The PDK used here is ASAP7 with modified .lib files: the timing, capacitance and power values were changed, while the .lef, .gds and wire RC files are unchanged. All results below are for the modified .lib, and differ from what the original PDK gives.

File: src/rtl/sid_decim_pkg.sv
// Shared constants and helpers for the SID PDM-to-PCM decimator.
package sid_decim_pkg;

  localparam int CIC_ORDER    = 3;
  localparam int WARMUP_TICKS = 3;
  localparam int DC_SHIFT     = 8;

  // Every CIC stage can grow the magnitude by log2(DECIM) bits.
  function automatic int acc_width(input int decim);
    return 1 + CIC_ORDER * $clog2(decim);
  endfunction

  function automatic int out_max(input int w);
    return (1 << (w - 1)) - 1;
  endfunction

  function automatic int out_min(input int w);
    return -(1 << (w - 1));
  endfunction

  function automatic int sat_signed(input int v, input int w);
    if (v > out_max(w)) return out_max(w);
    if (v < out_min(w)) return out_min(w);
    return v;
  endfunction

endpackage

File: src/rtl/sid_dc_blocker.sv
// One-pole DC-removal high-pass, one sample in / one sample out, saturating to OUT_W.
module sid_dc_blocker
  import sid_decim_pkg::*;
#(
  parameter int OUT_W = 16
) (
  input  logic             clk,
  input  logic             rst_n,
  input  logic             in_valid_i,
  input  logic [OUT_W-1:0] in_data_i,
  output logic             out_valid_o,
  output logic [OUT_W-1:0] out_data_o
);

  localparam int IW = OUT_W + 2;
  localparam logic signed [IW-1:0] Y_MAX = IW'(out_max(OUT_W));
  localparam logic signed [IW-1:0] Y_MIN = IW'(out_min(OUT_W));

  logic signed [IW-1:0] x_prev_q, y_prev_q, x_ext, y_w;
  logic [OUT_W-1:0]     y_sat, out_data_q;
  logic                 out_valid_q;

  always_comb begin
    x_ext = $signed({{2{in_data_i[OUT_W-1]}}, in_data_i});
    y_w   = x_ext - x_prev_q + y_prev_q - (y_prev_q >>> DC_SHIFT);
    y_sat = y_w[OUT_W-1:0];
    if (y_w > Y_MAX)      y_sat = Y_MAX[OUT_W-1:0];
    else if (y_w < Y_MIN) y_sat = Y_MIN[OUT_W-1:0];
  end

  always_ff @(posedge clk) begin
    if (!rst_n) begin
      x_prev_q    <= '0;
      y_prev_q    <= '0;
      out_data_q  <= '0;
      out_valid_q <= 1'b0;
    end else begin
      out_valid_q <= in_valid_i;
      if (in_valid_i) begin
        x_prev_q   <= x_ext;
        y_prev_q   <= $signed({{2{y_sat[OUT_W-1]}}, y_sat});
        out_data_q <= y_sat;
      end
    end
  end

  assign out_valid_o = out_valid_q;
  assign out_data_o  = out_data_q;

endmodule

File: src/rtl/sid_pdm_decimator.sv
// 3rd-order CIC PDM-to-PCM decimator with valid/ready output.
// Optional DC-removal stage enabled by defining SID_DECIM_DC_BLOCK_EN.
module sid_pdm_decimator
  import sid_decim_pkg::*;
#(
  parameter int DECIM = 256,
  parameter int OUT_W = 16
) (
  input  logic             clk,
  input  logic             rst_n,
  input  logic             pdm_in,
  input  logic             pdm_en,
  output logic [OUT_W-1:0] pcm_data,
  output logic             pcm_valid,
  input  logic             pcm_ready,
  output logic             overrun
);

  localparam int ACC_W = acc_width(DECIM);
  localparam int CNT_W = $clog2(DECIM);
  localparam logic [ACC_W-1:0] R_MAX = {1'b0, {(ACC_W-1){1'b1}}};

  logic [ACC_W-1:0]     integ_q [CIC_ORDER];
  logic [ACC_W-1:0]     comb_q  [CIC_ORDER];
  logic [ACC_W-1:0]     hist_q  [CIC_ORDER];
  logic [CIC_ORDER-1:0] step_q, live_q;
  logic [CNT_W-1:0]     cnt_q;
  logic [1:0]           warm_q;
  logic                 tick, warm_done;
  logic [OUT_W-1:0]     scaled_w, scaled_q, fin_q, smp;
  logic                 scaled_v_q, fin_v_q, smp_v;
  logic [OUT_W-1:0]     data_q;
  logic                 valid_q, ovr_q;

  assign tick      = pdm_en && (cnt_q == CNT_W'(DECIM - 1));
  assign warm_done = (warm_q == 2'(WARMUP_TICKS));

  always_ff @(posedge clk) begin
    if (!rst_n) begin
      for (int i = 0; i < CIC_ORDER; i++) integ_q[i] <= '0;
      cnt_q  <= '0;
      warm_q <= '0;
    end else if (pdm_en) begin
      integ_q[0] <= integ_q[0] + ACC_W'(pdm_in);
      for (int i = 1; i < CIC_ORDER; i++) integ_q[i] <= integ_q[i] + integ_q[i-1];
      cnt_q <= cnt_q + CNT_W'(1);
      if (tick && !warm_done) warm_q <= warm_q + 2'd1;
    end
  end

  // step_q walks every tick through the combs so history stays primed during
  // warm-up; live_q marks only the ticks that will reach the output.
  always_ff @(posedge clk) begin
    if (!rst_n) begin
      for (int i = 0; i < CIC_ORDER; i++) begin
        comb_q[i] <= '0;
        hist_q[i] <= '0;
      end
      step_q     <= '0;
      live_q     <= '0;
      scaled_q   <= '0;
      scaled_v_q <= 1'b0;
      fin_q      <= '0;
      fin_v_q    <= 1'b0;
    end else begin
      step_q[0] <= tick;
      live_q[0] <= tick && warm_done;
      if (tick) begin
        comb_q[0] <= integ_q[CIC_ORDER-1] - hist_q[0];
        hist_q[0] <= integ_q[CIC_ORDER-1];
      end
      for (int i = 1; i < CIC_ORDER; i++) begin
        step_q[i] <= step_q[i-1];
        live_q[i] <= live_q[i-1];
        if (step_q[i-1]) begin
          comb_q[i] <= comb_q[i-1] - hist_q[i];
          hist_q[i] <= comb_q[i-1];
        end
      end
      scaled_v_q <= live_q[CIC_ORDER-1];
      if (step_q[CIC_ORDER-1]) scaled_q <= scaled_w;
      fin_v_q <= scaled_v_q;
      fin_q   <= {~scaled_q[OUT_W-1], scaled_q[OUT_W-2:0]};
    end
  end

  // Full scale (DECIM^3) is the only value with the top bit set; clamp it.
  if (OUT_W <= ACC_W - 1) begin : g_slice
    assign scaled_w = (comb_q[CIC_ORDER-1] > R_MAX) ? '1
                    : comb_q[CIC_ORDER-1][ACC_W-2 -: OUT_W];
  end else begin : g_pad
    assign scaled_w = (comb_q[CIC_ORDER-1] > R_MAX) ? '1
                    : {comb_q[CIC_ORDER-1][ACC_W-2:0], {(OUT_W-ACC_W+1){1'b0}}};
  end

`ifdef SID_DECIM_DC_BLOCK_EN
  sid_dc_blocker #(.OUT_W(OUT_W)) u_dc_blocker (
    .clk        (clk),
    .rst_n      (rst_n),
    .in_valid_i (fin_v_q),
    .in_data_i  (fin_q),
    .out_valid_o(smp_v),
    .out_data_o (smp)
  );
`else
  assign smp_v = fin_v_q;
  assign smp   = fin_q;
`endif

  always_ff @(posedge clk) begin
    if (!rst_n) begin
      data_q  <= '0;
      valid_q <= 1'b0;
      ovr_q   <= 1'b0;
    end else begin
      ovr_q <= 1'b0;
      if (smp_v) begin
        if (!valid_q || pcm_ready) begin
          data_q  <= smp;
          valid_q <= 1'b1;
        end else begin
          ovr_q <= 1'b1;
        end
      end else if (valid_q && pcm_ready) begin
        valid_q <= 1'b0;
      end
    end
  end

  assign pcm_data  = data_q;
  assign pcm_valid = valid_q;
  assign overrun   = ovr_q;

endmodule

File: config.mk
export PLATFORM = asap7
export DESIGN_NAME = sid_pdm_decimator
export DESIGN_NICKNAME = d
export VERILOG_FILES = /design/src/rtl/sid_decim_pkg.sv /design/src/rtl/sid_dc_blocker.sv /design/src/rtl/sid_pdm_decimator.sv
export SDC_FILE = /design/constraint.sdc
export NUM_CORES = 1
export LEC_CHECK = 0
export BUFFER_PORTS_ARGS = -buffer_cell BUFx2_ASAP7_75t_R
export CAP_MARGIN = 20
export CORE_ASPECT_RATIO = 0.75
export CORE_MARGIN = 1
export CORE_UTILIZATION = 60
export CORNER = WC
export CTS_CLUSTER_SIZE = 10
export DETAILED_ROUTE_END_ITERATION = 8
export GPL_TIMING_DRIVEN = 0
export HOLD_SLACK_MARGIN = 10.0
export PLACE_DENSITY = 0.84
export SETUP_SLACK_MARGIN = 5.0
export SYNTH_ARGS = -nofsm -noshare
export SYNTH_HDL_FRONTEND = slang
export SYNTH_HIERARCHICAL = 1
export SYNTH_MINIMUM_KEEP_SIZE = 0
export SYNTH_SLANG_ARGS = --single-unit
export WC_NLDM_LIB_FILES = /design/modified/asap7sc7p5t_AO_RVT_SS_nldm_211120.lib /design/modified/asap7sc7p5t_INVBUF_RVT_SS_nldm_220122.lib /design/modified/asap7sc7p5t_OA_RVT_SS_nldm_211120.lib /design/modified/asap7sc7p5t_SIMPLE_RVT_SS_nldm_211120.lib /design/modified/asap7sc7p5t_SEQ_RVT_SS_nldm_220123.lib
File: constraint.sdc
# times in ps, capacitances in fF
create_clock -name clk -period 1820 [get_ports clk]
set_input_delay 182 -clock clk [delete_from_list [all_inputs] [get_ports clk]]
set_output_delay 182 -clock clk [all_outputs]
set_load 2 [all_outputs]
File: asap7_excerpts/config.mk
# From asap7/config.mk (excerpt)
# A value set with ?= is a default, which the design's own settings replace.
export DONT_USE_CELLS          = *x1p*_ASAP7* *xp*_ASAP7*
export DONT_USE_CELLS          += SDF* ICG*
export MIN_ROUTING_LAYER       ?= M2
export MIN_CLK_ROUTING_LAYER   ?= M4
export MAX_ROUTING_LAYER       ?= M7
File: asap7_excerpts/tech.lef
# From asap7/lef/asap7_tech_1x_201209.lef (excerpt)
LAYER M2
  TYPE ROUTING ;
  DIRECTION HORIZONTAL ;
  WIDTH 0.018 ;
  PITCH 0.045 0.036 ;
END M2
LAYER M3
  TYPE ROUTING ;
  DIRECTION VERTICAL ;
  PITCH 0.036 ;
  WIDTH 0.018 ;
END M3
LAYER M4
  TYPE ROUTING ;
  DIRECTION HORIZONTAL ;
  PITCH 0.048 ;
  WIDTH 0.024 ;
END M4
LAYER M5
  TYPE ROUTING ;
  DIRECTION VERTICAL ;
  PITCH 0.048 ;
  WIDTH 0.024 ;
END M5
LAYER M6
  TYPE ROUTING ;
  DIRECTION HORIZONTAL ;
  PITCH 0.064 ;
  WIDTH 0.032 ;
END M6
LAYER M7
  TYPE ROUTING ;
  DIRECTION VERTICAL ;
  PITCH 0.064 ;
  WIDTH 0.032 ;
  TYPE ROUTING ;
  DIRECTION VERTICAL ;
END M7
# From asap7/lef/asap7sc7p5t_28_R_1x_220121a.lef (excerpt)
SITE asap7sc7p5t
  CLASS CORE ;
  SIZE 0.054 BY 0.270 ;
END asap7sc7p5t
File: asap7_excerpts/setRC.tcl
# From asap7/setRC.tcl (excerpt)
# kohm/um and fF/um, for estimates until the routed wires are extracted.
set_layer_rc -layer M2 -resistance 4.62311E-02 -capacitance 1.84542E-01
set_layer_rc -layer M3 -resistance 3.63251E-02 -capacitance 1.53955E-01
set_layer_rc -layer M4 -resistance 2.03083E-02 -capacitance 1.89434E-01
set_layer_rc -layer M5 -resistance 1.93005E-02 -capacitance 1.71593E-01
set_layer_rc -layer M6 -resistance 1.18619E-02 -capacitance 1.76146E-01
set_layer_rc -layer M7 -resistance 1.25311E-02 -capacitance 1.47030E-01
set_wire_rc -signal -resistance 3.23151E-02 -capacitance 1.73323E-01
set_wire_rc -clock -resistance 5.13971E-02 -capacitance 1.44549E-01
File: asap7_excerpts/modified/cells.lib
/* modified .lib: these are not the original PDK's values */
/* An excerpt, not the whole library; the values are the modified ones that the flow read. Cells:
   for some kinds of gate, the type with the most instances after synthesis of run 1. Some cells of
   the worst setup path after synthesis of run 1 are included. Some of that path's arcs have their
   delay table, with only the index points near the path's slews and loads. Of an arc's conditions,
   only those that set its delay on the path are kept. The other tables are samples, cut to their
   first index points. All files have the units and conditions of the first. Everything else is left
   out. */
/* /design/modified/asap7sc7p5t_AO_RVT_SS_nldm_211120.lib (modified) */
library (asap7sc7p5t_AO_RVT_SS_nldm_211120) {
  delay_model : table_lookup;
  capacitive_load_unit (1,ff);
  leakage_power_unit : "1pW";
  time_unit : "1ps";
  voltage_unit : "1V";
  nom_voltage : 0.63;
  lu_table_template (delay_template_7x7_x1) {
    variable_1 : input_net_transition;
    variable_2 : total_output_net_capacitance;
  }
  cell (AO21x1_ASAP7_75t_R) {
    area : 0.08748;
    leakage_power () {
      value : 909.475;
    }
    pin (Y) {
      direction : output;
      function : "(A1 * A2) + (B)";
      timing () {
        related_pin : "A1";
        timing_sense : positive_unate;
        timing_type : combinational;
        cell_rise (delay_template_7x7_x1) {
          index_1 ("5, 10");
          index_2 ("0.72, 1.44, 2.88");
          values ( \
            "28.4553, 34.5103, 45.6662", \
            "29.9114, 35.9701, 47.1243" \
          );
        }
      }
    }
    pin (A1) {
      direction : input;
      capacitance : 0.560812;
      rise_capacitance : 0.560812;
      fall_capacitance : 0.552695;
    }
    pin (A2) {
      direction : input;
      capacitance : 0.575795;
      rise_capacitance : 0.575535;
      fall_capacitance : 0.575795;
    }
    pin (B) {
      direction : input;
      capacitance : 0.576764;
      rise_capacitance : 0.572622;
      fall_capacitance : 0.576764;
    }
  }
}
/* /design/modified/asap7sc7p5t_INVBUF_RVT_SS_nldm_220122.lib (modified) */
library (asap7sc7p5t_INVBUF_RVT_SS_nldm_211120) {
  lu_table_template (delay_template_7x7_x1) {
    variable_1 : input_net_transition;
    variable_2 : total_output_net_capacitance;
  }
  cell (BUFx2_ASAP7_75t_R) {
    area : 0.0729;
    leakage_power () {
      value : 735.501;
    }
    pin (Y) {
      direction : output;
      function : "A";
    }
    pin (A) {
      direction : input;
      capacitance : 0.57741;
      rise_capacitance : 0.57741;
      fall_capacitance : 0.577267;
    }
  }
  cell (BUFx4f_ASAP7_75t_R) {
    area : 0.11664;
    pin (Y) {
      direction : output;
      function : "A";
      timing () {
        related_pin : "A";
        timing_sense : positive_unate;
        timing_type : combinational;
        cell_rise (delay_template_7x7_x1) {
          index_1 ("5, 10, 20");
          index_2 ("2.88, 5.76");
          values ( \
            "21.3734, 26.2043", \
            "22.9792, 27.8115", \
            "26.4584, 31.2812" \
          );
        }
      }
    }
    pin (A) {
      direction : input;
      capacitance : 1.08142;
      rise_capacitance : 1.08142;
      fall_capacitance : 1.08051;
    }
  }
  cell (INVx1_ASAP7_75t_R) {
    area : 0.04374;
    leakage_power () {
      value : 502.082;
    }
    pin (Y) {
      direction : output;
      function : "!A";
      timing () {
        related_pin : "A";
        timing_sense : negative_unate;
        timing_type : combinational;
        cell_rise (delay_template_7x7_x1) {
          index_1 ("5, 10, 20");
          index_2 ("0.72, 1.44");
          values ( \
            "11.8239, 17.4017", \
            "13.9295, 19.5459", \
            "18.0999, 23.8343" \
          );
        }
      }
    }
    pin (A) {
      direction : input;
      capacitance : 0.862361;
      rise_capacitance : 0.862361;
      fall_capacitance : 0.861387;
    }
  }
}
/* /design/modified/asap7sc7p5t_OA_RVT_SS_nldm_211120.lib (modified) */
library (asap7sc7p5t_OA_RVT_SS_nldm_211120) {
  lu_table_template (delay_template_7x7_x1) {
    variable_1 : input_net_transition;
    variable_2 : total_output_net_capacitance;
  }
  power_lut_template (power_template_7x7_x1) {
    variable_1 : input_transition_time;
    variable_2 : total_output_net_capacitance;
  }
  cell (OA211x2_ASAP7_75t_R) {
    area : 0.11664;
    leakage_power () {
      value : 1189.7;
    }
    pin (Y) {
      direction : output;
      function : "(A1 * B * C) + (A2 * B * C)";
      timing () {
        related_pin : "A1";
        timing_sense : positive_unate;
        timing_type : combinational;
        cell_rise (delay_template_7x7_x1) {
          index_1 ("5, 10, 20");
          index_2 ("1.44, 2.88, 5.76");
          values ( \
            "45.0223, 52.7865, 65.7831", \
            "46.6735, 54.4186, 67.4309", \
            "50.1974, 57.9651, 70.9547" \
          );
        }
      }
      internal_power () {
        related_pin : "C";
        when : "(!A1 * A2 * B)";
        rise_power (power_template_7x7_x1) {
          index_1 ("5, 10");
          index_2 ("1.44, 2.88");
          values ( \
            "0.131226, 0.134665", \
            "0.130609, 0.134058" \
          );
        }
      }
    }
    pin (A1) {
      direction : input;
      capacitance : 0.574698;
      rise_capacitance : 0.571569;
      fall_capacitance : 0.574698;
    }
    pin (A2) {
      direction : input;
      capacitance : 0.611382;
      rise_capacitance : 0.611382;
      fall_capacitance : 0.61081;
    }
    pin (B) {
      direction : input;
      capacitance : 0.463476;
      rise_capacitance : 0.463476;
      fall_capacitance : 0.457117;
    }
    pin (C) {
      direction : input;
      capacitance : 0.476448;
      rise_capacitance : 0.476448;
      fall_capacitance : 0.467702;
    }
  }
}
/* /design/modified/asap7sc7p5t_SIMPLE_RVT_SS_nldm_211120.lib (modified) */
library (asap7sc7p5t_SIMPLE_RVT_SS_nldm_211120) {
  lu_table_template (delay_template_7x7_x1) {
    variable_1 : input_net_transition;
    variable_2 : total_output_net_capacitance;
  }
  power_lut_template (power_template_7x7_x1) {
    variable_1 : input_transition_time;
    variable_2 : total_output_net_capacitance;
  }
  cell (AND2x2_ASAP7_75t_R) {
    area : 0.08748;
    leakage_power () {
      value : 1558.34;
    }
    pin (Y) {
      direction : output;
      function : "(A * B)";
      timing () {
        related_pin : "B";
        timing_sense : positive_unate;
        timing_type : combinational;
        cell_rise (delay_template_7x7_x1) {
          index_1 ("10, 20, 40");
          index_2 ("1.44, 2.88");
          values ( \
            "22.2316, 26.4932", \
            "24.6468, 28.8967", \
            "29.3659, 33.5984" \
          );
        }
      }
    }
    pin (A) {
      direction : input;
      capacitance : 0.478821;
      rise_capacitance : 0.478821;
      fall_capacitance : 0.467755;
    }
    pin (B) {
      direction : input;
      capacitance : 0.524715;
      rise_capacitance : 0.52418;
      fall_capacitance : 0.524715;
    }
  }
  cell (MAJx2_ASAP7_75t_R) {
    area : 0.13122;
    leakage_power () {
      value : 1937.27;
    }
    pin (Y) {
      direction : output;
      function : "(A * B) + (A * C) + (B * C)";
      timing () {
        related_pin : "A";
        timing_sense : positive_unate;
        timing_type : combinational;
        cell_rise (delay_template_7x7_x1) {
          index_1 ("5, 10");
          index_2 ("1.44, 2.88");
          values ( \
            "27.2706, 32.3356", \
            "28.5824, 33.6333" \
          );
        }
      }
    }
    pin (A) {
      direction : input;
      capacitance : 0.661497;
      rise_capacitance : 0.661157;
      fall_capacitance : 0.661497;
    }
    pin (B) {
      direction : input;
      capacitance : 1.24501;
      rise_capacitance : 1.23502;
      fall_capacitance : 1.24501;
    }
    pin (C) {
      direction : input;
      capacitance : 1.05032;
      rise_capacitance : 1.05032;
      fall_capacitance : 1.04829;
    }
  }
  cell (NAND2x1_ASAP7_75t_R) {
    area : 0.08748;
    leakage_power () {
      value : 754.726;
    }
    pin (Y) {
      direction : output;
      function : "(!A) + (!B)";
      timing () {
        related_pin : "A";
        timing_sense : negative_unate;
        timing_type : combinational;
        cell_fall (delay_template_7x7_x1) {
          index_1 ("20, 40, 80");
          index_2 ("1.44, 2.88");
          values ( \
            "13.3987, 18.1348", \
            "16.5978, 21.9849", \
            "21.272, 27.884" \
          );
        }
      }
    }
    pin (A) {
      direction : input;
      capacitance : 1.23936;
      rise_capacitance : 1.23936;
      fall_capacitance : 1.19584;
    }
    pin (B) {
      direction : input;
      capacitance : 1.23875;
      rise_capacitance : 1.23863;
      fall_capacitance : 1.23875;
    }
  }
  cell (NOR2x1_ASAP7_75t_R) {
    area : 0.08748;
    leakage_power () {
      value : 486.911;
    }
    pin (Y) {
      direction : output;
      function : "(!A * !B)";
      timing () {
        related_pin : "A";
        timing_sense : negative_unate;
        timing_type : combinational;
        cell_rise (delay_template_7x7_x1) {
          index_1 ("5, 10, 20");
          index_2 ("0.72, 1.44, 2.88");
          values ( \
            "16.4547, 21.9419, 32.7963", \
            "18.3806, 23.9085, 34.8075", \
            "21.7146, 27.2837, 38.2491" \
          );
        }
      }
    }
    pin (A) {
      direction : input;
      capacitance : 1.3821;
      rise_capacitance : 1.34225;
      fall_capacitance : 1.3821;
    }
    pin (B) {
      direction : input;
      capacitance : 1.40481;
      rise_capacitance : 1.40481;
      fall_capacitance : 1.40228;
    }
  }
  cell (OR3x1_ASAP7_75t_R) {
    area : 0.08748;
    leakage_power () {
      value : 516.748;
    }
    pin (Y) {
      direction : output;
      function : "(A) + (B) + (C)";
      timing () {
        related_pin : "C";
        timing_sense : positive_unate;
        timing_type : combinational;
        cell_fall (delay_template_7x7_x1) {
          index_1 ("20, 40, 80");
          index_2 ("1.44, 2.88");
          values ( \
            "54.9194, 64.4896", \
            "58.8045, 68.3419", \
            "65.2872, 75.0567" \
          );
        }
      }
    }
    pin (A) {
      direction : input;
      capacitance : 0.785326;
      rise_capacitance : 0.785326;
      fall_capacitance : 0.784268;
    }
    pin (B) {
      direction : input;
      capacitance : 0.730591;
      rise_capacitance : 0.721162;
      fall_capacitance : 0.730591;
    }
    pin (C) {
      direction : input;
      capacitance : 0.731336;
      rise_capacitance : 0.718561;
      fall_capacitance : 0.731336;
    }
  }
  cell (XNOR2x1_ASAP7_75t_R) {
    area : 0.17496;
    pin (Y) {
      direction : output;
      function : "(A * B) + (!A * !B)";
      timing () {
        related_pin : "B";
        timing_sense : negative_unate;
        timing_type : combinational;
        when : "!A";
        cell_rise (delay_template_7x7_x1) {
          index_1 ("20, 40");
          index_2 ("0.72, 1.44, 2.88");
          values ( \
            "19.7305, 24.738, 34.5885", \
            "24.042, 29.8139, 39.9068" \
          );
        }
      }
    }
    pin (A) {
      direction : input;
      capacitance : 1.83889;
      rise_capacitance : 1.82312;
      fall_capacitance : 1.83889;
    }
    pin (B) {
      direction : input;
      capacitance : 1.85053;
      rise_capacitance : 1.84293;
      fall_capacitance : 1.85053;
    }
  }
  cell (XNOR2x2_ASAP7_75t_R) {
    area : 0.16038;
    leakage_power () {
      value : 1639.98;
    }
    pin (Y) {
      direction : output;
      function : "(A * B) + (!A * !B)";
      internal_power () {
        related_pin : "B";
        when : "!A";
        rise_power (power_template_7x7_x1) {
          index_1 ("5, 10, 20");
          index_2 ("1.44, 2.88");
          values ( \
            "0.261884, 0.26562", \
            "0.259488, 0.263145", \
            "0.257124, 0.260803" \
          );
        }
      }
    }
    pin (A) {
      direction : input;
      capacitance : 1.19089;
      rise_capacitance : 1.18982;
      fall_capacitance : 1.19089;
    }
    pin (B) {
      direction : input;
      capacitance : 1.1336;
      rise_capacitance : 1.1336;
      fall_capacitance : 1.02122;
    }
  }
}
/* /design/modified/asap7sc7p5t_SEQ_RVT_SS_nldm_220123.lib (modified) */
library (asap7sc7p5t_SEQ_RVT_SS_nldm_220123) {
  lu_table_template (delay_template_7x7) {
    variable_1 : input_net_transition;
    variable_2 : total_output_net_capacitance;
  }
  power_lut_template (passive_power_template_7x1) {
    variable_1 : input_transition_time;
  }
  cell (DFFHQNx1_ASAP7_75t_R) {
    area : 0.2916;
    leakage_power () {
      value : 2487.11;
    }
    pin (QN) {
      direction : output;
      function : "IQN";
      timing () {
        related_pin : "CLK";
        timing_sense : non_unate;
        timing_type : rising_edge;
        cell_rise (delay_template_7x7) {
          index_1 ("5, 10");
          index_2 ("0.72, 1.44");
          values ( \
            "73.716, 81.8921", \
            "75.6495, 83.8201" \
          );
        }
      }
    }
    pin (CLK) {
      direction : input;
      capacitance : 0.460037;
      rise_capacitance : 0.459964;
      fall_capacitance : 0.460037;
      internal_power () {
        when : "(!D * !QN)";
        fall_power (passive_power_template_7x1) {
          index_1 ("5, 10, 20");
          values ( \
            "0.392633, 0.390803, 0.387239" \
          );
        }
      }
    }
    pin (D) {
      direction : input;
      capacitance : 0.540468;
      rise_capacitance : 0.540468;
      fall_capacitance : 0.534217;
    }
    ff (IQN,IQNN) {
      clocked_on : "CLK";
      next_state : "!D";
    }
  }
}
(results with the modified .lib)
# Word-level counts from Yosys, hierarchy flattened
# Memory sizes are Yosys's and may differ from the RTL's.
# Index checks and enable logic that the tools add are counted.
word_totals:
  regBits: 68
  mem_count: 3
  ramBits: 225
  out_inout_bits: 18
  inputBits: 5
  elab_cells: 75
mem_list:
  columns: ["memory", "depth", "width", "rd", "rd_ports_with_merged_regs", "write_ports", "line", "rtl"]
  rows:
  - ["comb_q", 3, 25, 3, 0, 3, "sid_pdm_decimator.sv:24", "logic [ACC_W-1:0] comb_q [CIC_ORDER];"]
  - ["hist_q", 3, 25, 3, 0, 3, "sid_pdm_decimator.sv:25", "logic [ACC_W-1:0] hist_q [CIC_ORDER];"]
  - ["integ_q", 3, 25, 3, 0, 3, "sid_pdm_decimator.sv:23", "logic [ACC_W-1:0] integ_q [CIC_ORDER];"]
classes:
  n_reduce_logical: 12
  n_lt_le_gt_ge: 1
  add_sub_neg: 8
  n_eq_ne: 3
  bitwise: 10
  muxes: 27
op_table:
  columns: ["cell", "count"]
  rows:
  - ["2-to-1 mux 25 bit", 9]
  - ["subtractor 25 bit", 3]
  - ["adder 25 bit", 2]
  - ["adder 25 x 1 -> 25 bit", 1]
  - ["> comparator 25 x 24 -> 1 bit, second input constant", 1]
  - ["2-to-1 mux 1 bit", 17]
  - ["2-to-1 mux 16 bit", 1]
  - ["bitwise OR 1 bit", 9]
  - ["adder 8 x 1 -> 8 bit, second input constant", 1]
  - ["equality test 8 bit, second input constant", 1]
  - ["AND reduction 2 bit", 4]
  - ["logical AND 1 bit", 4]
  - ["adder 2 x 1 -> 2 bit, second input constant", 1]
  - ["equality test 2 bit, second input constant", 1]
  - ["zero test 1 bit", 2]
  - ["!= test 2 x 1 -> 1 bit, second input constant", 1]
  - ["nonzero test 2 bit", 1]
  - ["logical OR 1 bit", 1]
  - ["NOT 1 bit", 1]

# Longest topological paths before layout
# Gate-level depths: netlist of run 1.
logic_depth:
  depth_word: 6
  depth_mapped: 11
  mapped_depth_nobuf: 10

# Least setup slack after synthesis of run 1
# No wires, ideal clock.
synth_timing:
  path_type: "input-to-reg"
  startpoint: "in pdm_en"
  endpoint: "mem integ_q[0][24] (netlist name)"
  n_path_buf: 1
  arrival_time_ps: 768.8
  slack_ps: 1022.0
  t_required_ps: 1790.8
  stages: 9
  setup_ps: 29.2
  cell_sequence: "BUFx4f NAND2x1 OR5x1 OR5x1 OR5x1 OR5x1 OR3x1 XNOR2x1 AND2x2"
synth_lines:
  columns: ["element", "line", "rtl"]
  rows:
  - ["from (decl)", "sid_pdm_decimator.sv:12", "input logic pdm_en,"]
  - ["to (decl)", "sid_pdm_decimator.sv:23", null]

# Cells and area after synthesis of run 1, for the excerpt's cell types
synth_cell_usage:
  columns: ["cell", "count", "total_area_um2"]
  rows:
  - ["DFFHQNx1", 285, 83.106]
  - ["INVx1", 203, 8.879]
  - ["NAND2x1", 200, 17.496]
  - ["OA211x2", 171, 19.945]
  - ["AND2x2", 167, 14.609]
  - ["BUFx2", 148, 10.789]
  - ["XNOR2x2", 114, 18.283]
  - ["OR3x1", 90, 7.873]
  - ["AO21x1", 86, 7.523]
  - ["NOR2x1", 59, 5.161]
  - ["MAJx2", 56, 7.348]
  - ["XNOR2x1", 1, 0.175]
  - ["BUFx4f", 1, 0.117]
  - ["types not in the excerpt (28)", 685, 83.879]
  - ["all cells", 2266, 285.185]

# Worst setup path after synthesis of run 1, arc by arc
# No wires, ideal clock.
synth_path_start:
  path_type: "input-to-reg"
  input_arrival_ps: 182.0
synth_path_arcs:
  columns: ["cell", "arc", "edges", "input_slew_ps", "fanout", "load_cap_fF", "cell_delay_ps", "t_out_ps"]
  rows:
  - ["BUFx4f", "A to Y", "rise to rise", 0.0, 7, 5.56, 24.3, 206.3]
  - ["NAND2x1", "A to Y", "rise to fall", 23.6, 3, 2.43, 17.3, 223.6]
  - ["OR5x1", "E to Y", "fall to fall", 20.7, 5, 3.82, 103.9, 327.4]
  - ["OR5x1", "C to Y", "fall to fall", 61.8, 5, 3.88, 107.7, 435.1]
  - ["OR5x1", "E to Y", "fall to fall", 62.1, 5, 3.88, 110.4, 545.5]
  - ["OR5x1", "E to Y", "fall to fall", 62.0, 4, 3.56, 108.3, 653.8]
  - ["OR3x1", "C to Y", "fall to fall", 58.8, 2, 2.39, 68.2, 721.9]
  - ["XNOR2x1", "B to Y", "fall to rise", 38.0, 1, 0.52, 22.1, 744.0]
  - ["AND2x2", "B to Y", "rise to rise", 31.9, 1, 0.54, 24.8, 768.8]
synth_capture:
  arrival_time_ps: 768.8
  t_required_ps: 1790.8
  slack_ps: 1022.0

(results with the modified .lib)
==> results.txt, run 1 <==
Status -> complete, no violations
CP Launch Type -> flip-flop
Slew @ Worst Pin -> 214 ps
Slowest CP cell -> DFFHQNx1
Async S/R FF share, synth -> 0%
# setup viols final -> 0
Global route overflow -> 0
IO Count -> 23
Synth cell types -> 41
Synthesized instance count -> 2266
Die Span X -> 27.2 um
Reg area -> 83.1 um^2
Worst ir drop on vdd -> 0.678 mV
Most frequent cells in the layout -> DFFHQNx1, INVx1, NAND2x1
Crit Path Class -> reg -> reg
Register bit total from synthesis -> 285
RSZ-0062 raised after global routing -> false
DRC Markers -> 0
Area grow syn2layout -> 6.07%
Syn_nets -> 2275
Core ar. -> 468 um^2
Final ANT Viol Nets -> 0
Share of cells above drive strength 1 -> 42.5%
CP Buf/Inv Count -> 1
Post-CTS Setup Inserts -> 0
Crit path max-delay family -> compound AO/OA/AOI/OAI gates
Clock Latency Late Sink -> 123 ps
Antenna diode count -> 0
Setup Skew -> 12.4 ps
MaxCap Viol Count -> 0
Sum Neg Setup Slack -> 0 ps
DR WL/cell -> 2.45 um
CTS resizes -> 0
DIE AREA -> 567 um^2
Largest net degree at the start of global routing -> 11
Slew margin rel. -> 33.1%
Starting Density -> 61.0%
Filler cells -> 2335
Vias per cell -> 8.39
Clock root buffer -> BUFx8
Row cnt -> 69
Min Tclk post-route -> 747 ps
Cts hold-fix bufs -> 0
DP HPWL -> 4760 um
Die Span Y -> 20.9 um
Hold Path Class -> reg -> reg
Routed WL -> 6130 um
CTS tree -> built
FMAX -> 1340 MHz
Cell leakage power -> 2720 nW
Clock-pin slew on the worst setup and hold paths -> 15 ps
Worst-path maximum fanout -> 5
Design area -> 302 um^2
Power Density -> 951 nW/um^2
Slew Limit Fails -> 0
Area post-placement -> 292 um^2
First-pass iteration count of the detailed router -> 4
Worst Path Arrival -> 853 ps
Vias in the first global route -> 18600
Global Route Usage Sum -> 12.7%
Mapped Area -> 285 um^2
Synth Warn # -> 35
Area of the multi-input gates -> 182 um^2
Critical path, cell by cell -> INVx1 -> FAx1 -> MAJx2 -> MAJx2 -> OA211x2 -> OA221x2 -> OA211x2 -> AOI211x1 -> NOR2x1 -> AO221x1
Commonest non-fill, non-tap cell in the layout -> DFFHQNx1
Seq/Total Area, Yosys -> 29.1%
Fin util -> 64.7%
Global-route wire length before repair -> 9430 um
Top_reg_cell synth -> DFFHQNx1
Total CTS buffers -> 34
Longest Clk Path Bufs -> 3
Clock sink count -> 285
Via count -> 20900
Tcrit/Tclk final -> 41.0%
H-tree Lvls -> 2
Worst setup EP type -> flip-flop
Mapped Avg Cell Area -> 0.126 um^2
Fin nets -> 2331
GP Congestion -> 0.635
Worst Path Required -> 1926 ps
Largest stage delay, worst path -> 119 ps
Port-buffer cells -> 20
Iteration-0 DRC Markers -> 504
Hold Fails Final Rpt -> 0
final cells by class:
cell class	instances	area share, %
flip-flops and latches	285	27.5
repair buffers	20	0.482
multi-input cells	1628	60.2
clock inverters	4	0.207
well taps	173	1.67
inverters	203	2.94
plain buffers	150	3.63
clock buffers	34	3.36
through the flow:
step / std cells / hold WS (ps) / total power [mW] / setup slack (ps)
5_1_grt: 2497 / 86.3 / 0.294 / 1057
2_1_floorplan: 2266 / 84.0 / 0.142 / 1022
3_5_place_dp: 2459 / 86.7 / 0.144 / 967
6_report: 2497 / 82.1 / 0.288 / 1073
3_3_place_gp: 2459 / 86.8 / 0.144 / 975
4_1_cts: 2497 / 83.0 / 0.288 / 1076
Yosys cell counts (5+ instances only):
| cell type | instances | area, um^2 |
|---|---|---|
| OA31x2 | 5 | 1.09 |
| AND5x1 | 10 | 1.17 |
| NOR2x1 | 59 | 5.16 |
| XOR2x2 | 85 | 13.6 |
| AO21x1 | 86 | 7.52 |
| MAJx2 | 56 | 7.35 |
| AOI22x1 | 5 | 0.729 |
| AOI21x1 | 51 | 5.95 |
| AO32x1 | 16 | 1.87 |
| OR3x1 | 90 | 7.87 |
| AO221x1 | 39 | 5.69 |
| OR2x2 | 72 | 6.30 |
| OAI21x1 | 48 | 5.60 |
| OA21x2 | 82 | 8.37 |
| AOI211x1 | 14 | 2.45 |
| AO211x2 | 6 | 1.40 |
| AND4x1 | 22 | 2.25 |
| INVx1 | 203 | 8.88 |
| AND3x1 | 96 | 8.40 |
| OA22x2 | 11 | 1.60 |
| OR5x1 | 10 | 1.17 |
| BUFx2 | 148 | 10.8 |
| NOR3x1 | 12 | 1.92 |
| AO22x1 | 31 | 4.07 |
| DFFHQNx1 | 285 | 83.1 |
| OAI22x1 | 13 | 1.90 |
| OA211x2 | 171 | 19.9 |
| NAND2x1 | 200 | 17.5 |
| OR4x1 | 28 | 2.86 |
| XNOR2x2 | 114 | 18.3 |
| AND2x2 | 167 | 14.6 |
| NAND3x1 | 10 | 1.60 |
power by group:
group          internal (mW)  switching, mW  total [mW]  leakage (nW)
Sequential             0.129       0.000452       0.130           565
Clock                 0.0822         0.0646       0.147          92.2
Combinational        0.00204        0.00688      0.0110          2070
cell families (layout without fill, tap and decap cells):
kind of cell | count (synthesis) | in the layout | share of synthesized area, %
AND/OR/NAND/NOR | 776 | 776 | 24.8
AO/OA/AOI/OAI | 592 | 592 | 24.9
XOR/XNOR | 200 | 200 | 11.3
buffers and inverters | 353 | 411 | 6.97
adder cells (fa/ha/maj) | 60 | 60 | 2.86
flip-flops | 285 | 285 | 29.1
state kept, by name (all words and copies together), names as in the netlist, 8 cells and up:
register	count
cnt_q	8
comb_q	67
hist_q	75
fin_q	16
integ_q	75
scaled_q	16
pcm_data	16
metal layers:
layer	track usage [%]	wire length, um	vias up
M7	0	0	-
M6	0.474	38	0
M5	2.09	106	14
M4	4.53	1020	113
M3	22.3	2610	1568
M2	33.4	2360	11300
M1	-	-	7957
worst paths after layout:
path	endpoint	start	cells past startpoint	slack (ps)
worst max-delay path	integ_q[0][74]	integ_q[0][51]	10	1073
worst min-delay path	live_q[1]	live_q[0]	1	82
worst max register to register	integ_q[0][74]	integ_q[0][51]	10	1073
worst min register to register	live_q[1]	live_q[0]	1	82
No activity file was read; power rests on OpenSTA's default activity.
==> run 2: changes to the inputs <==
--- a/config.mk
+++ b/config.mk
@@ -9,7 +9,7 @@
 export CAP_MARGIN = 20
 export CORE_ASPECT_RATIO = 0.75
 export CORE_MARGIN = 1
-export CORE_UTILIZATION = 60
+export CORE_UTILIZATION = 58
 export CORNER = WC
 export CTS_CLUSTER_SIZE = 10
 export DETAILED_ROUTE_END_ITERATION = 8
==> constraint.sdc (replaced) <==
# times in ps, capacitances in fF
create_clock -name clk -period 610 [get_ports clk]
set_input_delay 61 -clock clk [delete_from_list [all_inputs] [get_ports clk]]
set_output_delay 61 -clock clk [all_outputs]
set_load 2 [all_outputs]
(results with the modified .lib)
==> run 2 against run 1 <==
Net effect: the run now ends with setup timing unresolved; combinational power rose to 3.0 times the previous value; largest power group unchanged; maximum frequency up 17%; highest routed layer unchanged; critical endpoint is now integ_q[0][24]; first-iteration DRC count shrank 9.1%.
==> results.txt, run 2 (synthesis gave the netlist of run 1 again) <==
Status -> finished with violations (was complete, no violations)
Fin nets -> 2427 (was 2331)
Row cnt -> 70 (was 69)
Hold Path Origin -> pdm_en (was live_q[0])
Hold Path Class -> in -> reg (was reg -> reg)
Final ANT Viol Nets -> 0 (unchanged)
Worst Path Required -> 720 ps (was 1926 ps)
Worst Path Arrival -> 746 ps (was 853 ps)
Slew margin rel. -> 33.5% (was 33.1%)
Slew Limit Fails -> 0 (unchanged)
Reg2reg path depth -> 8 (was 10)
DRC Markers -> 0 (unchanged)
Worst slack, placed -> -112 ps (was 967 ps)
Critical register-to-register path endpoint -> integ_q[0][24] (was integ_q[0][74])
Worst-path maximum fanout -> 3 (was 5)
Routed WL -> 6220 um (was 6130 um)
Commonest non-fill, non-tap cell in the layout -> DFFHQNx1 (unchanged)
DR WL/cell -> 2.40 um (was 2.45 um)
Area of the multi-input gates -> 183 um^2 (was 182 um^2)
Iteration-0 DRC Markers -> 458 (was 504)
Antenna diode count -> 0 (unchanged)
Filler cells -> 2345 (was 2335)
Starting Density -> 59.1% (was 61.0%)
DP HPWL -> 4730 um (was 4760 um)
Cell leakage power -> 2820 nW (was 2720 nW)
Die Span Y -> 21.2 um (was 20.9 um)
Setup Skew -> 13.4 ps (was 12.4 ps)
Clock root buffer -> BUFx8 (unchanged)
Core ar. -> 483 um^2 (was 468 um^2)
Crit Path Class -> reg -> reg (unchanged)
CP Launch Point -> integ_q[0][1] (was integ_q[0][51])
Fin util -> 64.6% (was 64.7%)
Most frequent cells in the layout -> DFFHQNx1, BUFx2, NAND2x1 (was DFFHQNx1, INVx1, NAND2x1)
DIE AREA -> 585 um^2 (was 567 um^2)
Biggest regs -> hist_q: 75 flops, integ_q: 75 flops, comb_q: 67 flops (unchanged)
Reg2Reg Launch Point -> integ_q[0][1] (was integ_q[0][51])
Slew @ Worst Pin -> 213 ps (was 214 ps)
# setup viols final -> 22 (was 0)
H-tree Lvls -> 2 (unchanged)
Tcrit/Tclk final -> 104% (was 41.0%)
Vias per cell -> 8.31 (was 8.39)
Min Tclk post-route -> 636 ps (was 747 ps)
Worst setup EP type -> flip-flop (unchanged)
Global-route wire length before repair -> 9550 um (was 9430 um)
Port-buffer cells -> 20 (unchanged)
MaxCap Viol Count -> 0 (unchanged)
Violated checks -> setup timing
Vias in the first global route -> 18800 (was 18600)
Total CTS buffers -> 34 (unchanged)
IO Count -> 23 (unchanged)
Longest Clk Path Bufs -> 3 (unchanged)
Worst ir drop on vdd -> 2.10 mV (was 0.678 mV)
Worst R2R Setup Slack -> -26 ps (was 1073 ps)
Die Span X -> 27.6 um (was 27.2 um)
Reg area -> 83.1 um^2 (unchanged)
RSZ-0062 raised after global routing -> true (was false)
Global Route Usage Sum -> 12.4% (was 12.7%)
Largest net degree at the start of global routing -> 11 (unchanged)
Hold Path Depth -> 3 (was 1)
Final WS setup -> -25.9 ps (was 1073 ps)
Hold Path Sink -> integ_q[0][46] (was live_q[1])
Via count -> 21600 (was 20900)
CP Launch Type -> flip-flop (unchanged)
Clock Latency Late Sink -> 125 ps (was 123 ps)
GP Congestion -> 0.643 (was 0.635)
Clock sink count -> 285 (unchanged)
Hold Fails Final Rpt -> 0 (unchanged)
Power Density -> 2750 nW/um^2 (was 951 nW/um^2)
Share of cells above drive strength 1 -> 45.5% (was 42.5%)
FMAX -> 1570 MHz (was 1340 MHz)
Global route overflow -> 0 (unchanged)
Clock-pin slew on the worst setup and hold paths -> 15 ps (about the same)
Area grow syn2layout -> 9.30% (was 6.07%)
CTS tree -> built (unchanged)
First-pass iteration count of the detailed router -> 4 (unchanged)
Sum Neg Setup Slack -> -291 ps (was 0 ps)
==> run 2: area by class of cell <==
class	count	area share, %
clock buffer	34	3.26
sequential	285	26.7
inverter	203	2.88
clock inverter	4	0.201
multi-input combinational	1628	58.6
timing repair buffer	116	2.95
buffer	150	3.77
tap	176	1.65
==> run 2: timing repair <==
item / CTS / global route
hold buffers: 3 / 0
gates resized for setup: 44 / 23
setup buffers: 60 / 33
setup endpoints to repair: 82 / 88
pin swaps: 64 / 58
hold endpoints to repair: 3 / 0
gates cloned: 0 / 1
==> run 2: worst max path at each step <==
stage | endpoint | slack (ps) | cells past startpoint
detailed placement | integ_q[0][24] | -112 | 8
floorplan | integ_q[0][24] | -67 | 8
global route | integ_q[0][24] | -42 | 8
CTS | integ_q[0][24] | -36 | 8
global placement | integ_q[0][24] | -106 | 8
finish | integ_q[0][24] | -26 | 8
==> run 2: per-stage QoR <==
stage	cells	cell area, um^2	hold WS (ps)	power, mW
finish	2596	312	16.4	0.856
global route	2596	312	13.0	0.875
CTS	2563	309	12.6	0.857
detailed placement	2462	292	86.8	0.424
global placement	2462	292	86.7	0.424
floorplan	2266	285	81.3	0.417
==> run 2: per-layer routing <==
metal / part of all wire [%] / track usage (%) / wire [um]
M4: 17 / 3.92 / 1050
M2: 38 / 33.1 / 2380
M6: 0.29 / 0.372 / 18
M5: 1.7 / 1.86 / 108
M3: 43 / 21.8 / 2670
M7: 0 / 0 / 0
==> run 2: critical path, cell delays in order (launching register included) <==
cell	delay, ps
DFFHQNx1	97
BUFx3	40
OR5x1	77
OR5x1	97
OR5x1	97
OR5x1	82
OR3x1	67
XNOR2x1	40
AND2x2	25
==> run 2: where the power goes <==
group / leakage [nW] / internal (mW) / total, mW / switching, mW
clock: 92.2 / 0.245 / 0.438 / 0.192
sequential: 565 / 0.384 / 0.386 / 0.000860
combinational: 2160 / 0.00810 / 0.0326 / 0.0223
==> run 3: changes to the inputs <==
--- a/config.mk
+++ b/config.mk
@@ -5,7 +5,6 @@
 export SDC_FILE = /design/constraint.sdc
 export NUM_CORES = 1
 export LEC_CHECK = 0
-export BUFFER_PORTS_ARGS = -buffer_cell BUFx2_ASAP7_75t_R
 export CAP_MARGIN = 20
 export CORE_ASPECT_RATIO = 0.75
 export CORE_MARGIN = 1
@@ -13,6 +12,7 @@
 export CORNER = WC
 export CTS_CLUSTER_SIZE = 10
 export DETAILED_ROUTE_END_ITERATION = 8
+export DONT_BUFFER_PORTS = 1
 export GPL_TIMING_DRIVEN = 0
 export HOLD_SLACK_MARGIN = 10.0
 export PLACE_DENSITY = 0.84
(results with the modified .lib)
==> run 3 against run 2 <==
Net effect: the run still ends with setup timing unresolved; combinational power about the same; non-clock buffer count decreased by 5; clock skew decreased by 1.3 ps; critical endpoint is now integ_q[0][48]; largest cell class unchanged; largest power group unchanged; highest routed layer unchanged.
==> results.txt, run 3 (synthesis gave the netlist of run 1 again) <==
Status -> finished with violations (unchanged)
Violated checks -> setup timing (unchanged)
Hold Fails Final Rpt -> 0 (unchanged)
First-pass iteration count of the detailed router -> 4 (unchanged)
Global Route Usage Sum -> 12.5% (was 12.4%)
Largest net degree at the start of global routing -> 11 (unchanged)
Antenna diode count -> 0 (unchanged)
FMAX -> 1550 MHz (was 1570 MHz)
Final WS setup -> -34.2 ps (was -25.9 ps)
CTS tree -> built (unchanged)
Via count -> 21600 (about the same)
Clock share of power -> 51.2% (was 51.1%)
Vias in the first global route -> 18800 (about the same)
DP HPWL -> 4720 um (was 4730 um)
Non-filler instance count after layout -> 2591 (was 2596)
Sw Pwr -> 0.216 mW (was 0.215 mW)
Min Tclk post-route -> 644 ps (was 636 ps)
Global route overflow -> 0 (unchanged)
Most frequent cells in the layout -> DFFHQNx1, NAND2x1, BUFx2 (was DFFHQNx1, BUFx2, NAND2x1)
Clock-pin slew on the worst setup and hold paths -> 15 ps (about the same)
Hold Path Class -> in -> reg (unchanged)
# setup viols final -> 13 (was 22)
Fin nets -> 2422 (was 2427)
Row cnt -> 70 (unchanged)
Worst slack, placed -> -111 ps (was -112 ps)
Slew Limit Fails -> 0 (unchanged)
Worst-path maximum fanout -> 4 (was 3)
Worst setup EP type -> flip-flop (unchanged)
DIE AREA -> 585 um^2 (unchanged)
M4 WL -> 1020 um (was 1050 um)
Vias per cell -> 8.32 (was 8.31)
Tcrit/Tclk final -> 106% (was 104%)
Die Span X -> 27.6 um (unchanged)
Worst Path Required -> 719 ps (was 720 ps)
Core ar. -> 483 um^2 (unchanged)
M3 WL -> 2740 um (was 2670 um)
GP Congestion -> 0.649 (was 0.643)
Crit Path Class -> reg -> reg (unchanged)
Routed WL -> 6290 um (was 6220 um)
Int Pwr -> 0.638 mW (about the same)
DR WL/cell -> 2.43 um (was 2.40 um)
Final Hold Slack -> 13.8 ps (was 16.4 ps)
Final ANT Viol Nets -> 0 (unchanged)
Longest Clk Path Bufs -> 3 (unchanged)
Area grow syn2layout -> 9.24% (was 9.30%)
Sequential fraction of design power -> 45.0% (was 45.1%)
Power Density -> 2750 nW/um^2 (about the same)
Switching part of the total -> 25.2% (about the same)
Commonest non-fill, non-tap cell in the layout -> DFFHQNx1 (unchanged)
Clock root buffer -> BUFx8 (unchanged)
Slew margin rel. -> 35.1% (was 33.5%)
Slew @ Worst Pin -> 208 ps (was 213 ps)
Placed insts -> 2442 (was 2462)
Clock sink count -> 285 (unchanged)
H-tree Lvls -> 2 (unchanged)
Share of cells above drive strength 1 -> 45.3% (was 45.5%)
Clock Latency Late Sink -> 125 ps (about the same)
RSZ-0062 raised after global routing -> true (unchanged)
Worst ir drop on vdd -> 1.95 mV (was 2.10 mV)
Cell leakage power -> 2820 nW (about the same)
Total CTS buffers -> 34 (unchanged)
MaxCap Viol Count -> 0 (unchanged)
Final Power -> 0.857 mW (was 0.856 mW)
Setup Skew -> 12.1 ps (was 13.4 ps)
DRC Markers -> 0 (unchanged)
Starting Density -> 59.1% (unchanged)
Worst Path Arrival -> 753 ps (was 746 ps)
Logic pwr share -> 3.8% (about the same)
CP Launch Type -> flip-flop (unchanged)
Global-route wire length before repair -> 9630 um (was 9550 um)
IO Count -> 23 (unchanged)
Wire length on M2 -> 2430 um (was 2380 um)
Die Span Y -> 21.2 um (unchanged)
Iteration-0 DRC Markers -> 531 (was 458)
Port-buffer cells -> 0 (was 20)
Biggest regs -> hist_q: 75 flops, integ_q: 75 flops, comb_q: 67 flops (unchanged)
Fin util -> 64.5% (was 64.6%)
run 3: cell count changes in the layout (fill, tap and decap cells not counted):
cell    delta
OR4x1      +1
BUFx3      +2
BUFx6f     +4
AND2x4     -1
BUFx2     -10
OR4x2      -1
AND2x2     +1
BUFx5      -1
run 3: worst paths after layout:
kind,start,end,slack [ps],cells past startpoint
worst min-delay path,pdm_en,integ_q[0][46],14,3
worst max register to register,integ_q[0][1],integ_q[0][48],-34,10
worst max-delay path,integ_q[0][1],integ_q[0][48],-34,10
worst min register to register,live_q[2],scaled_v_q,78,1
run 3: layout make-up:
cell class / instances / area [um^2]
Multi-Input combinational cell: 1628 / 183
Fill cell: 2338 / 171
Sequential cell: 285 / 83.1
Buffer: 150 / 11.9
Clock buffer: 34 / 10.2
Inverter: 203 / 8.98
Timing Repair Buffer: 111 / 8.95
Tap cell: 176 / 5.13
Clock inverter: 4 / 0.627
run 3: timing repair:
action	CTS	global route
endpoints found under the hold margin	5	0
pin swaps	51	57
endpoints found under the setup margin	80	86
setup buffers	72	35
hold buffers	5	0
resized for setup	54	17
run 3: per-layer routing:
metal	GRT usage (%)	up-vias	part of all wire, %
M7	0	-	0
M6	0	0	0.079
M5	1.79	8	1.4
M4	3.89	104	16
M3	22.1	1544	44
M2	33.7	11800	39
M1	-	8138	-
run 3: worst max-delay path, stage by stage (launching register included):
cell and delay, ps:
DFFHQNx1 88, BUFx3 37, BUFx6f 24, OA211x2 66, OR3x1 60, OA221x2 76
OA221x2 77, OR4x1 94, NAND2x1 31, OAI21x1 25, OR3x1 48
run 3: power groups by stage:
stage	Clock (mW)	Sequential, mW	Combinational [mW]
after global placement	0	0.396	0.0279
after floorplan	0	0.395	0.0218
after CTS	0.439	0.386	0.0317
after detailed placement	0	0.396	0.0283
after global routing	0.456	0.385	0.0339
final	0.439	0.386	0.0328
run 3: per-stage QoR:
step	setup TNS, ps	instance area (um^2)
6_report	-227	312
5_1_grt	-449	312
4_1_cts	-164	309
3_5_place_dp	-3205	290
3_3_place_gp	-2879	290
2_1_floorplan	-260	285
